### src/rtl/phase_pkg.sv
// phase_pkg: shared defaults and width helper for the phase countdown sequencer.
package phase_pkg;

    localparam int DEF_NUM_PHASES = 3;
    localparam int DEF_CNT_W      = 4;
    localparam logic [DEF_NUM_PHASES*DEF_CNT_W-1:0] DEF_PHASE_INIT = {4'd10, 4'd5, 4'd15};

    // Index width for n phases, never below one bit.
    function automatic int clog2_min1(input int n);
        int w;
        w = 1;
        while ((1 << w) < n) w++;
        return w;
    endfunction

endpackage

### src/rtl/phase_cfg_regs.sv
// phase_cfg_regs: per-phase reload register bank with a write port and a
// combinational read by index; resets to the PHASE_INIT values.
module phase_cfg_regs
    import phase_pkg::*;
#(
    parameter int NUM_PHASES = DEF_NUM_PHASES,
    parameter int CNT_W      = DEF_CNT_W,
    parameter int STATE_W    = clog2_min1(NUM_PHASES),
    parameter logic [NUM_PHASES*CNT_W-1:0] PHASE_INIT = DEF_PHASE_INIT
) (
    input  logic               clk_i,
    input  logic               rst_n_i,
    input  logic               we_i,
    input  logic [STATE_W-1:0] wr_idx_i,
    input  logic [CNT_W-1:0]   wr_val_i,
    input  logic [STATE_W-1:0] rd_idx_i,
    output logic [CNT_W-1:0]   rd_val_o
);

    logic [CNT_W-1:0] reload_q [NUM_PHASES];

    // Indices at or above NUM_PHASES match no slot, so such writes fall away.
    always_ff @(posedge clk_i or negedge rst_n_i) begin
        if (!rst_n_i) begin
            for (int p = 0; p < NUM_PHASES; p++)
                reload_q[p] <= PHASE_INIT[p*CNT_W +: CNT_W];
        end else begin
            for (int p = 0; p < NUM_PHASES; p++)
                if (we_i && wr_idx_i == STATE_W'(p))
                    reload_q[p] <= wr_val_i;
        end
    end

    always_comb begin
        rd_val_o = '0;
        for (int p = 0; p < NUM_PHASES; p++)
            if (rd_idx_i == STATE_W'(p))
                rd_val_o = reload_q[p];
    end

endmodule

### src/rtl/phase_countdown.sv
// phase_countdown: cycles through NUM_PHASES phases, each lasting reload+1
// enabled cycles, with skip, live reload reconfiguration and transition pulses.
module phase_countdown
    import phase_pkg::*;
#(
    parameter int NUM_PHASES = DEF_NUM_PHASES,
    parameter int CNT_W      = DEF_CNT_W,
    parameter int STATE_W    = clog2_min1(NUM_PHASES),
    parameter logic [NUM_PHASES*CNT_W-1:0] PHASE_INIT = DEF_PHASE_INIT
) (
    input  logic               clock_div,
    input  logic               reset,
    input  logic               enable,
    input  logic               skip,
    input  logic               cfg_we,
    input  logic [STATE_W-1:0] cfg_phase,
    input  logic [CNT_W-1:0]   cfg_value,
    output logic [STATE_W-1:0] state,
    output logic [CNT_W-1:0]   count,
    output logic               phase_done,
    output logic               wrap
);

    localparam logic [STATE_W-1:0] LAST = STATE_W'(NUM_PHASES - 1);

    logic [STATE_W-1:0] state_q, state_d, next_state;
    logic [CNT_W-1:0]   count_q, count_d, reload_val;
    logic               done_q, done_d, wrap_q, wrap_d, load;

    // The bank is read before this edge's write lands, so a coincident
    // write/load of one phase picks up the old value.
    phase_cfg_regs #(
        .NUM_PHASES(NUM_PHASES),
        .CNT_W     (CNT_W),
        .STATE_W   (STATE_W),
        .PHASE_INIT(PHASE_INIT)
    ) u_cfg (
        .clk_i   (clock_div),
        .rst_n_i (reset),
        .we_i    (cfg_we),
        .wr_idx_i(cfg_phase),
        .wr_val_i(cfg_value),
        .rd_idx_i(next_state),
        .rd_val_o(reload_val)
    );

    always_comb begin
        next_state = (state_q == LAST) ? '0 : state_q + 1'b1;
        load       = enable && (skip || count_q == '0);
        state_d    = load ? next_state : state_q;
        count_d    = load ? reload_val : (enable ? count_q - 1'b1 : count_q);
        done_d     = load;
        wrap_d     = load && (state_q == LAST);
    end

    always_ff @(posedge clock_div or negedge reset) begin
        if (!reset) begin
            state_q <= '0;
            count_q <= PHASE_INIT[CNT_W-1:0];
            done_q  <= 1'b0;
            wrap_q  <= 1'b0;
        end else begin
            state_q <= state_d;
            count_q <= count_d;
            done_q  <= done_d;
            wrap_q  <= wrap_d;
        end
    end

    assign state      = state_q;
    assign count      = count_q;
    assign phase_done = done_q;
    assign wrap       = wrap_q;

    a_state_bound: assert property (@(posedge clock_div) disable iff (!reset) state_q <= LAST);

endmodule

### config.mk
export PLATFORM = ihp-sg13g2
export DESIGN_NAME = phase_countdown
export DESIGN_NICKNAME = d
export VERILOG_FILES = /design/src/rtl/phase_pkg.sv /design/src/rtl/phase_cfg_regs.sv /design/src/rtl/phase_countdown.sv
export SDC_FILE = /design/constraint.sdc
export NUM_CORES = 1
export LEC_CHECK = 0
export BUFFER_PORTS_ARGS = -buffer_cell sg13g2_buf_2
export CAP_MARGIN = 0
export CORE_AREA = 24 24 92 95
export DETAILED_ROUTE_END_ITERATION = 8
export DIE_AREA = 0 0 116 119
export PLACE_DENSITY = 0.62
export SLEW_MARGIN = 20
export SYNTH_ARGS = -nofsm -noshare
export SYNTH_HDL_FRONTEND = slang
export SYNTH_SLANG_ARGS = --single-unit
### constraint.sdc
create_clock -name clock_div -period 2.6 [get_ports clock_div]
set_clock_uncertainty 0.05 [all_clocks]
set_input_delay 0.39 -clock clock_div [delete_from_list [all_inputs] [get_ports clock_div]]
set_output_delay 0.39 -clock clock_div [all_outputs]
set_load 0.01 [all_outputs]
==> Yosys cells after proc, flatten, opt, wreduce, memory -nomap -nowiden <==
Index checks and enable logic that the tools add are counted.
{ "op_classes": {"addsub": 2, "n_eq_ne": 5, "n_mux": 6, "n_reduce_logical": 10} }
{ "ops": {"columns": ["cell", "count"], "rows": [
  ["$mux 4", 5],
  ["$eq 2x2->1 const B", 3],
  ["$logic_and 1x1->1", 5],
  ["$eq 2x1->1 const B", 2],
  ["$logic_not 2->1", 2],
  ["$logic_not 4->1", 1],
  ["$sub 4x1->4 const B", 1],
  ["$add 2x1->2 const B", 1],
  ["$mux 2", 1],
  ["$reduce_bool 2->1", 1],
  ["$logic_or 1x1->1", 1]
]} }
{ "totals": {"reg_bits": 20, "input_bits": 11, "output_inout_bits": 8, "wordCells": 30} }

==> Logic depth before layout (Yosys ltp) <==
Gate-level depths: netlist of run 1.
{ "logic_depth": {"depth_word": 7, "ltp_mapped": 5, "ltp_nobuf": 5} }

==> Cells and area by module <==
Synthesis of run 1 repeated with hierarchy kept, for this count alone.
{ "hier_totals": {"cells_unflattened": 99, "area_unflattened_um2": 1758.1} }
{ "by_module_without_submodules": {"columns": ["module", "n_inst", "cells_each", "area_per_inst_um2", "seq_area_each_um2"], "rows": [
  ["phase_cfg_regs", 1, 53, 1023.3, 587.9],
  ["phase_countdown", 1, 46, 734.8, 391.9]
]} }

==> Worst setup path before layout of run 1 <==
Ideal clock, no wire load.
{ "synth_timing": {"path_type": "in2reg", "startpoint": "input port cfg_we", "endpoint": "register u_cfg.reload_q[0] in the netlist's numbering", "setup_ps": 118, "t_arrival_ps": 775, "required_time_ps": 2432, "path_slack_ps": 1657, "stages": 3, "path_cell_list": "nor2b_1 > nand2_2 > mux2_1"} }
{ "synth_via": {"elab_chain_cells": 1} }
{ "synth_lines": {"columns": ["element", "line", "source"], "rows": [
  ["from (decl)", "phase_countdown.sv:15", "input logic cfg_we,"],
  ["$logic_and 1x1->1", "phase_cfg_regs.sv:29", "if (we_i && wr_idx_i == STATE_W'(p))"],
  ["to (signal, indexed assignment)", "phase_cfg_regs.sv:26", "reload_q[p] <= PHASE_INIT[p*CNT_W +: CNT_W];"],
  ["to (signal, indexed assignment)", "phase_cfg_regs.sv:30", "reload_q[p] <= wr_val_i;"],
  ["to (decl)", "phase_cfg_regs.sv:20", "logic [CNT_W-1:0] reload_q [NUM_PHASES];"]
]} }
No other way between the ends.
A chain may end at the register's enable or synchronous reset.

==> Worst setup path in the final report of run 1 <==
{ "layout_timing": {"startpoint": "register count_q[0], in the netlist count[0]", "endpoint": "output port count[0]"} }
{ "layout_rtl": {"columns": ["element", "line", "source"], "rows": [
  ["from (decl)", "phase_countdown.sv:27", "logic [CNT_W-1:0] count_q, count_d, reload_val;"],
  ["from (signal assigned)", "phase_countdown.sv:59", "count_q <= PHASE_INIT[CNT_W-1:0];"],
  ["from (signal assigned)", "phase_countdown.sv:64", "count_q <= count_d;"],
  ["to (decl)", "phase_countdown.sv:19", "output logic [CNT_W-1:0] count,"]
]} }
No word-level cell between the ends.

==> results.tsv, run 1 <==
metric	value	unit
cts_made_buffers	5	
yosys.area.top_type_share	56.2	%
clk_pin_slew	0.06	ns
io_pins	19	
routabilityCongestion	0.513	
drv_fanout	0	
end_kind	primary output	
setup_viol	0	
drcViolationCount	0	
critical_path_class	reg -> out	
num-fill-cells	293	
insertion_delay	0.19	ns
fin_area	1950	sq um
setup_tns	0	ns
htree_levels	2	
yosysSeqAreaShare	56.2	%
coreArea	4600	sq um
taps	0	
overflow	0	
wl_per_cell	24.6	microns
layout_common_cells	buf_2, dfrbpq_1, o21ai_1	
final_layout_size_suffix_gt1_share	23.1	%
syn_to_final_growth	11.9	%
dr.pass1.iters	2	
relSlewSlack	89.8	%
ys_top_cells_by_area	dfrbpq_1, o21ai_1, mux2_1	
hold_class	reg -> reg	
core.rowCount	18	
cp_slowest_cell	dfrbpq_1	
grtUsageTotal	3.21	%
grt_start_max_net_pins	9	
antenna-diode-count	0	
avgViaCountPerCell	6.09	
crit_arrival	0.59	ns
cts.repair.resized	0	
synth_top_area_cell	dfrbpq_1	
cts_hold_repair.buffers	0	
drt_wl_total	2970	microns
nets	134	
postRouteAntennaNets	0	
initial_utilization	37.9	%
ys_types	25	
fin_cells	121	
die_w	116	microns
cts_root_buffer	buf_2	
rsz0062_at_grt	no	
drtIter0Drc	34	
post-cts-setup-buffers	0	
cts_sinks	20	
syn_inst	97	
fmax	971	MHz
dp.cells	116	
post-route-period-util	39.6	%
synth_nets	108	
power_density	444	nW/um^2
irDropWorstVdd	3.36	mV
cp_max_fo	6	
multi_input_area	684	sq um
cts_tree	done	
port_buffers	18	
grt_pass1_vias	761	
min_period	1.03	ns
cts_buffer_depth	2	
finalPower	867	uW
hold_viol	0	
worst_pin_slew	0.256	ns
slowest_delay	0.24	ns
num_vias	737	
status	completed	
grt_pass1_wl	4780	microns
seq_area	980	sq um
die_y	119	microns
cp.required	2.16	ns
finalMaxSlewViolations	0	
ys_seq_elements	20	
final_common_cell	buf_2	
maxCapViolCount	0	
rrSetupSlack	1.63	ns
netlist_area	1740	sq um
power_leakage	0.174	uW
yosys_warnings	1	
startpoint_type	register	
place_area	1910	sq um
syn_area_per_cell	18.0	sq um
antenna_found_initial	0	
dieArea	13800	sq um
dp_hpwl	2360	microns
crit_chain	inv_1, buf_2	
==> state kept, by name (all words and copies together), names as in the netlist <==
signal,count
u_cfg.reload_q,12
count,4
state,2
phase_done,1
wrap,1
==> synth_stat cells, drive strengths merged <==
cell / instances
inv: 8
dfrbpq: 20
and3: 2
nor3: 3
nand2: 13
a21oi: 5
nor4: 1
mux2: 7
nor2: 2
nand3: 1
nand3b: 1
nand2b: 2
a21o: 1
o21ai: 15
and2: 3
or2: 2
nor2b: 5
buf: 3
a22oi: 1
a221oi: 2
==> per-layer routing <==
metal	wire length (microns)	part of all wire, %	global-route usage [%]
Metal2	1360	46	7.28
Metal3	1590	54	5.75
Metal4	19	0.64	0
Metal5	0	0	0
==> kinds of logic (layout without fill, tap and decap cells) <==
family	after synthesis	in the layout	share of synthesized area, %
flops	20	20	56.2
mux	7	7	7.28
buf+inv	11	35	4.58
compound gates	24	24	13.7
simple gates	35	35	18.2
==> area by class of cell <==
class	count	share of cell area (%)
Inverter	8	2.51
Sequential cell	20	50.2
Clock buffer	5	2.33
Multi-Input combinational cell	66	35.1
Timing Repair Buffer	22	9.86
==> through the flow <==
step,util (%),hold slack (ns),setup WS [ns]
after floorplan,-,0.211,1.66
after global placement,41.4,0.227,1.55
after global routing,42.4,0.265,1.51
after CTS,42.4,0.246,1.55
after detailed placement,41.4,0.230,1.54
final,42.4,0.241,1.57
==> worst max-delay path, delay by kind of cell, from the launching register on <==
family   cells  cell delay, ns
flops        1            0.24
buf+inv      2            0.16
==> power by group <==
group | total, uW | internal, uW | switching, uW
logic | 205 | 102 | 103
clock network | 103 | 38.3 | 64.3
registers | 559 | 512 | 46.5
total | 867 | 653 | 214
==> final timing paths <==
| kind | from | end | cells after the start |
|---|---|---|---|
| max | count[0] | count[0] | 2 |
| min | u_cfg.reload_q[3] | u_cfg.reload_q[3] | 2 |
| max reg2reg | state[1] | count[2] | 4 |
| min reg2reg | u_cfg.reload_q[3] | u_cfg.reload_q[3] | 2 |
| max in group asynchronous | reset | state[0] | 2 |
| min in group asynchronous | reset | u_cfg.reload_q[8] | 1 |
No activity file was read; power rests on OpenSTA's default activity.
==> run 2, diff against run 1 <==
--- a/config.mk
+++ b/config.mk
@@ -5,12 +5,13 @@
 export SDC_FILE = /design/constraint.sdc
 export NUM_CORES = 1
 export LEC_CHECK = 0
+export ABC_AREA = 1
 export BUFFER_PORTS_ARGS = -buffer_cell sg13g2_buf_2
 export CAP_MARGIN = 0
-export CORE_AREA = 24 24 92 95
+export CORE_AREA = 24 24 91 94
 export DETAILED_ROUTE_END_ITERATION = 8
-export DIE_AREA = 0 0 116 119
-export PLACE_DENSITY = 0.62
+export DIE_AREA = 0 0 115 118
+export PLACE_DENSITY = 0.63
 export SLEW_MARGIN = 20
 export SYNTH_ARGS = -nofsm -noshare
 export SYNTH_HDL_FRONTEND = slang
==> constraint.sdc (replaced) <==
create_clock -name clock_div -period 1.1 [get_ports clock_div]
set_clock_uncertainty 0.05 [all_clocks]
set_input_delay 0.165 -clock clock_div [delete_from_list [all_inputs] [get_ports clock_div]]
set_output_delay 0.165 -clock clock_div [all_outputs]
set_load 0.01 [all_outputs]
==> run 2 against run 1 <==
  * First-iteration DRC count increased by 26%
  * Die area fell by 1.7%
  * Routed wire length fell by 0.71%
  * Utilization grew 2.8 points
  * Largest power group unchanged
  * Highest routed layer unchanged
==> results.tsv, run 2 <==
metric	value	unit	change
layout_common_cells	buf_2, nand2_1, dfrbpq_1		was buf_2, dfrbpq_1, o21ai_1
r2r_cells	7		was 4
maxCapViolCount	0		unchanged
hold_class	in -> reg		was reg -> reg
hold_slack	0.0802	ns	was 0.241 ns
wl_metal4	60	microns	was 19 microns
ys.flop_type	dfrbpq_1		unchanged
finalPower	1960	uW	was 867 uW
die_w	115	microns	was 116 microns
post-cts-setup-buffers	0		unchanged
ys_seq_elements	20		unchanged
startpoint_type	register		unchanged
cts.repair.resized	0		unchanged
grt_pass1_wl	4710	microns	was 4780 microns
synth_nets	117		was 108
place_area	1890	sq um	was 1910 sq um
antenna_found_initial	0		unchanged
taps	0		unchanged
end_kind	register		was primary output
p_clk_share	11.7	%	was 11.9%
r2r-start	count[0]		was state[1]
num_vias	738		was 737
dr.pass1.iters	4		was 2
coreArea	4290	sq um	was 4600 sq um
rsz0062_at_grt	no		unchanged
min_period	0.935	ns	
num-fill-cells	271		was 293
routabilityCongestion	0.493		was 0.513
setup_tns	0	ns	unchanged
finalMaxSlewViolations	0		unchanged
fin_util	45.2	%	was 42.4%
antenna-diode-count	0		unchanged
relSlewSlack	89.0	%	was 89.8%
final_layout_size_suffix_gt1_share	24.6	%	was 23.1%
overflow	0		unchanged
synth_common_cells	nand2_1, dfrbpq_1, inv_1, o21ai_1, nand3_1		was dfrbpq_1, o21ai_1, nand2_1, inv_1, mux2_1
ys_top_cells_by_area	dfrbpq_1, nand2_1, o21ai_1		was dfrbpq_1, o21ai_1, mux2_1
dieArea	13600	sq um	was 13800 sq um
postRouteAntennaNets	0		unchanged
clk_pin_slew	0.05	ns	was 0.06 ns
combPwrFrac	21.7	%	was 23.7%
grt_start_max_net_pins	9		unchanged
synth.most_common_cell	nand2_1		was dfrbpq_1
initial_utilization	40.1	%	was 37.9%
drcViolationCount	0		unchanged
yosys.area.top_type_share	57.0	%	was 56.2%
irDropWorstVdd	5.07	mV	was 3.36 mV
yosys_warnings	1		unchanged
ys_types	18		was 25
hold-path-endpoint	u_cfg.reload_q[1]		was u_cfg.reload_q[3]
p_sw_share	23.8	%	was 24.7%
grt_pass1_vias	783		was 761
cts_root_buffer	buf_2		unchanged
cts_hold_repair.buffers	0		unchanged
cp_max_fo	7		was 6
drt-metal2-wl	1470	microns	was 1360 microns
whs_path_depth	2		unchanged
drv_fanout	0		unchanged
synth_top_area_cell	dfrbpq_1		unchanged
power_leakage	0.153	uW	was 0.174 uW
syn_inst	106		was 97
grtUsageTotal	3.25	%	was 3.21%
cts_buffer_depth	2		unchanged
hold_start	cfg_value[1]		was u_cfg.reload_q[3]
p_seq_share	66.6	%	was 64.5%
wl_metal3	1420	microns	was 1590 microns
status	completed		unchanged
cts_tree	done		unchanged
cts_made_buffers	5		unchanged
largest_register_ffs	12		unchanged
setup_viol	0		unchanged
power_density	1010	nW/um^2	was 444 nW/um^2
die_y	118	microns	was 119 microns
syn_area_per_cell	16.2	sq um	was 18.0 sq um
internal_power	1490	uW	was 653 uW
fmax	1070	MHz	
crit_arrival	0.95	ns	was 0.59 ns
rrSetupSlack	0.16	ns	was 1.63 ns
core.rowCount	17		was 18
switchingPower	467	uW	was 214 uW
cts_sinks	20		unchanged
nets	143		was 134
dp_hpwl	2330	microns	was 2360 microns
post-route-period-util	85.0	%	
insertion_delay	0.19	ns	about the same
netlist_area	1720	sq um	was 1740 sq um
syn_to_final_growth	12.7	%	was 11.9%
critical_path_class	reg -> reg		was reg -> out
htree_levels	2		unchanged
fin_area	1940	sq um	was 1950 sq um
drt_wl_total	2950	microns	was 2970 microns
hold_viol	0		unchanged
yosysSeqAreaShare	57.0	%	was 56.2%
io_pins	19		unchanged
wl_per_cell	22.7	microns	was 24.6 microns
avgViaCountPerCell	5.68		was 6.09
regMostFlops	u_cfg.reload_q		unchanged
port_buffers	18		unchanged
final_common_cell	buf_2		unchanged
drtIter0Drc	43		was 34
cp.required	1.11	ns	was 2.16 ns
worst_pin_slew	0.275	ns	was 0.256 ns
r2r_end	state[1]		was count[2]
## run 2: through the flow
stage                     setup WS [ns]  std cells
final                             0.165        130
after global routing             0.0782        130
after CTS                         0.153        130
after detailed placement          0.178        125
after global placement            0.199        125
after floorplan                   0.286        106
## run 2: kinds of logic (layout without fill, tap and decap cells)
group,after synthesis,count (layout),synth area share (%)
AOI/OAI and AO/OA,15,15,8.22
xor gates and xnor gates,1,1,0.844
buffers and inverters,18,42,6.12
DFF,20,20,57.0
muxes,4,4,4.22
and+or+nand+nor,48,48,23.6
## run 2: how the worst max path moves through the flow
stage               startpoint       end  slack (ns)  depth (start not counted)
floorplan             count[0]  state[1]        0.29                          7
global placement      count[0]  state[1]        0.20                          7
finish                count[0]  state[1]        0.16                          7
global route          state[0]  count[1]        0.08                          7
detailed placement    count[0]  state[1]        0.18                          7
CTS                   count[0]  state[1]        0.15                          7
## run 2: power by group through the flow
stage | Combinational (uW) | Clock, uW | Sequential [uW]
finish | 426 | 229 | 1310
global route | 493 | 269 | 1320
CTS | 436 | 239 | 1310
detailed placement | 433 | 0 | 1320
global placement | 429 | 0 | 1320
floorplan | 273 | 0 | 1300
## run 2: layout make-up
cell class	count	area [sq um]	share of cell area, %
timing repair buffer	22	194	10.0
clock buffer	5	45.4	2.34
sequential	20	980	50.6
multi-input combinational	68	635	32.8
inverter	15	83.5	4.31
## run 2: routing by layer
metal	global-route usage, %	part of all wire (%)
Metal2	7.46	50
Metal3	5.69	48
Metal4	0	2.0
Metal5	0	0
## run 2: worst max-delay path: stages, from the launching register on
cell	delay, ns
dfrbpq_1	0.26
nand2_2	0.07
nor2b_2	0.07
nand2_2	0.06
nand2_2	0.06
nand2_2	0.12
nor2_1	0.08
a21oi_1	0.05
==> run 3, diff against run 2 <==
--- a/config.mk
+++ b/config.mk
@@ -8,10 +8,11 @@
 export ABC_AREA = 1
 export BUFFER_PORTS_ARGS = -buffer_cell sg13g2_buf_2
 export CAP_MARGIN = 0
-export CORE_AREA = 24 24 91 94
+export CORE_AREA = 24 24 87 90
 export DETAILED_ROUTE_END_ITERATION = 8
-export DIE_AREA = 0 0 115 118
-export PLACE_DENSITY = 0.63
+export DIE_AREA = 0 0 111 114
+export PLACE_DENSITY = 0.7
+export SETUP_SLACK_MARGIN = 0.5
 export SLEW_MARGIN = 20
 export SYNTH_ARGS = -nofsm -noshare
 export SYNTH_HDL_FRONTEND = slang
==> run 3 against run 2 <==
  * Sequential cell count is the same
  * Sequential share of layout area is 6.1 points lower
  * Critical endpoint unchanged
  * Non-clock buffer count up 16
==> results.tsv, run 3 (synthesis results as in run 2) <==
metric	value	unit	change
setup_tns	0	ns	unchanged
relSlewSlack	91.2	%	was 89.0%
antenna_found_initial	0		unchanged
grt_pass1_wl	5210	microns	was 4710 microns
fmax	1160	MHz	was 1070 MHz
cts_tree	done		unchanged
rsz0062_at_grt	yes		was no
finalMaxSlewViolations	0		unchanged
cts_root_buffer	buf_2		unchanged
initial_utilization	45.2	%	was 40.1%
drcViolationCount	0		unchanged
maxCapViolCount	0		unchanged
grtUsageTotal	3.89	%	was 3.25%
multi_input_area	655	sq um	was 635 sq um
cts_buffer_depth	2		unchanged
end_kind	register		unchanged
dr.pass1.iters	4		unchanged
dp.cells	124		was 125
place_area	1930	sq um	was 1890 sq um
cp.required	1.12	ns	was 1.11 ns
drtIter0Drc	51		was 43
power_density	1020	nW/um^2	was 1010 nW/um^2
power_leakage	0.109	uW	was 0.153 uW
hold_class	in -> reg		unchanged
irDropWorstVdd	10.4	mV	was 5.07 mV
port_buffers	18		unchanged
cts_made_buffers	5		unchanged
wl_per_cell	21.7	microns	was 22.7 microns
die_w	111	microns	was 115 microns
final_common_cell	buf_2		unchanged
status	completed		unchanged
largest_register_ffs	12		unchanged
fin_cells	148		was 130
drt_wl_total	3210	microns	was 2950 microns
syn_to_final_growth	29.6	%	was 12.7%
post-route-period-util	78.3	%	was 85.0%
nets	159		was 143
cts_sinks	20		unchanged
dp_hpwl	2450	microns	was 2330 microns
cts_hold_repair.buffers	0		unchanged
final_layout_size_suffix_gt1_share	37.2	%	was 24.6%
routabilityCongestion	0.513		was 0.493
antenna-diode-count	0		unchanged
htree_levels	2		unchanged
num-fill-cells	226		was 271
critical_path_class	reg -> reg		unchanged
worst_pin_slew	0.220	ns	was 0.275 ns
grt_pass1_vias	838		was 783
core.rowCount	16		was 17
drv_fanout	0		unchanged
io_pins	19		unchanged
crit_arrival	0.89	ns	was 0.95 ns
die_y	114	microns	was 118 microns
overflow	0		unchanged
taps	0		unchanged
postRouteAntennaNets	0		unchanged
hold_viol	0		unchanged
dieArea	12700	sq um	was 13600 sq um
avgViaCountPerCell	5.51		was 5.68
setup_viol	0		unchanged
cp_max_fo	7		unchanged
regMostFlops	u_cfg.reload_q		unchanged
min_period	0.861	ns	was 0.935 ns
fin_area	2230	sq um	was 1940 sq um
grt_start_max_net_pins	9		unchanged
startpoint_type	register		unchanged
insertion_delay	0.19	ns	about the same
num_vias	815		was 738
coreArea	3800	sq um	was 4290 sq um
seq_area	991	sq um	was 980 sq um
layout_common_cells	buf_2, nand2_1, buf_1		was buf_2, nand2_1, dfrbpq_1
clk_pin_slew	0.06	ns	was 0.05 ns
rrSetupSlack	0.24	ns	was 0.16 ns
## run 3: cell types whose count changed in the layout (fill, tap and decap cells not counted), sizes merged
| cell | previous run | this run |
|---|---|---|
| buf | 27 | 45 |
## run 3: stage by stage
| stage | setup WS [ns] | hold WS [ns] | utilization (%) | power [uW] |
|---|---|---|---|---|
| 3_5_place_dp | 0.230 | 0.230 | 50.7 | 1790 |
| 5_1_grt | 0.177 | 0.0561 | 58.6 | 2400 |
| 4_1_cts | 0.260 | 0.0633 | 57.1 | 2220 |
| 6_report | 0.239 | 0.0727 | 58.6 | 2270 |
| 2_1_floorplan | 0.316 | 0.196 | - | 1600 |
| 3_3_place_gp | 0.247 | 0.227 | 50.7 | 1770 |
## run 3: where the power goes
part / internal [uW] / switching (uW)
Combinational: 384 / 312
Sequential: 1220 / 95.6
Clock: 110 / 146
## run 3: path summary, 6_finish.rpt
path | cells past startpoint | startpoint | end
worst max register to register | 7 | count[0] | state[1]
worst min register to register | 2 | u_cfg.reload_q[10] | u_cfg.reload_q[10]
worst max-delay path | 7 | count[0] | state[1]
worst min-delay path | 2 | cfg_value[2] | u_cfg.reload_q[10]
min in group asynchronous | 1 | reset | u_cfg.reload_q[9]
max in group asynchronous | 2 | reset | u_cfg.reload_q[0]
## run 3: worst max-delay path, cell delays in order (launching register included)
cell,delay [ns]
dfrbpq_2,0.21
nand2_2,0.06
nor2b_2,0.07
nand2_2,0.06
nand2_2,0.06
nand2_2,0.12
nor2_1,0.08
a21oi_1,0.04
## run 3: cell type report
cell class,count,area share (%)
Inverter,15,5.37
Clock buffer,7,2.69
Multi-Input combinational cell,68,29.4
Timing Repair Buffer,38,18.1
Sequential cell,20,44.4
## run 3: routing by layer
metal	vias to the layer above	track usage [%]	wire length, microns
Metal4	0	0	59
Metal3	15	6.02	1410
Metal1	438	-	-
Metal2	362	10.1	1740
Metal5	-	0	0
## run 3: what timing repair did
| action | in CTS | in global routing |
|---|---|---|
| pin swaps | 3 | 2 |
| hold endpoints to repair | 0 | 0 |
| endpoints found under the setup margin | 24 | 20 |
| setup buffers | 13 | 4 |
| resized for setup | 10 | 6 |
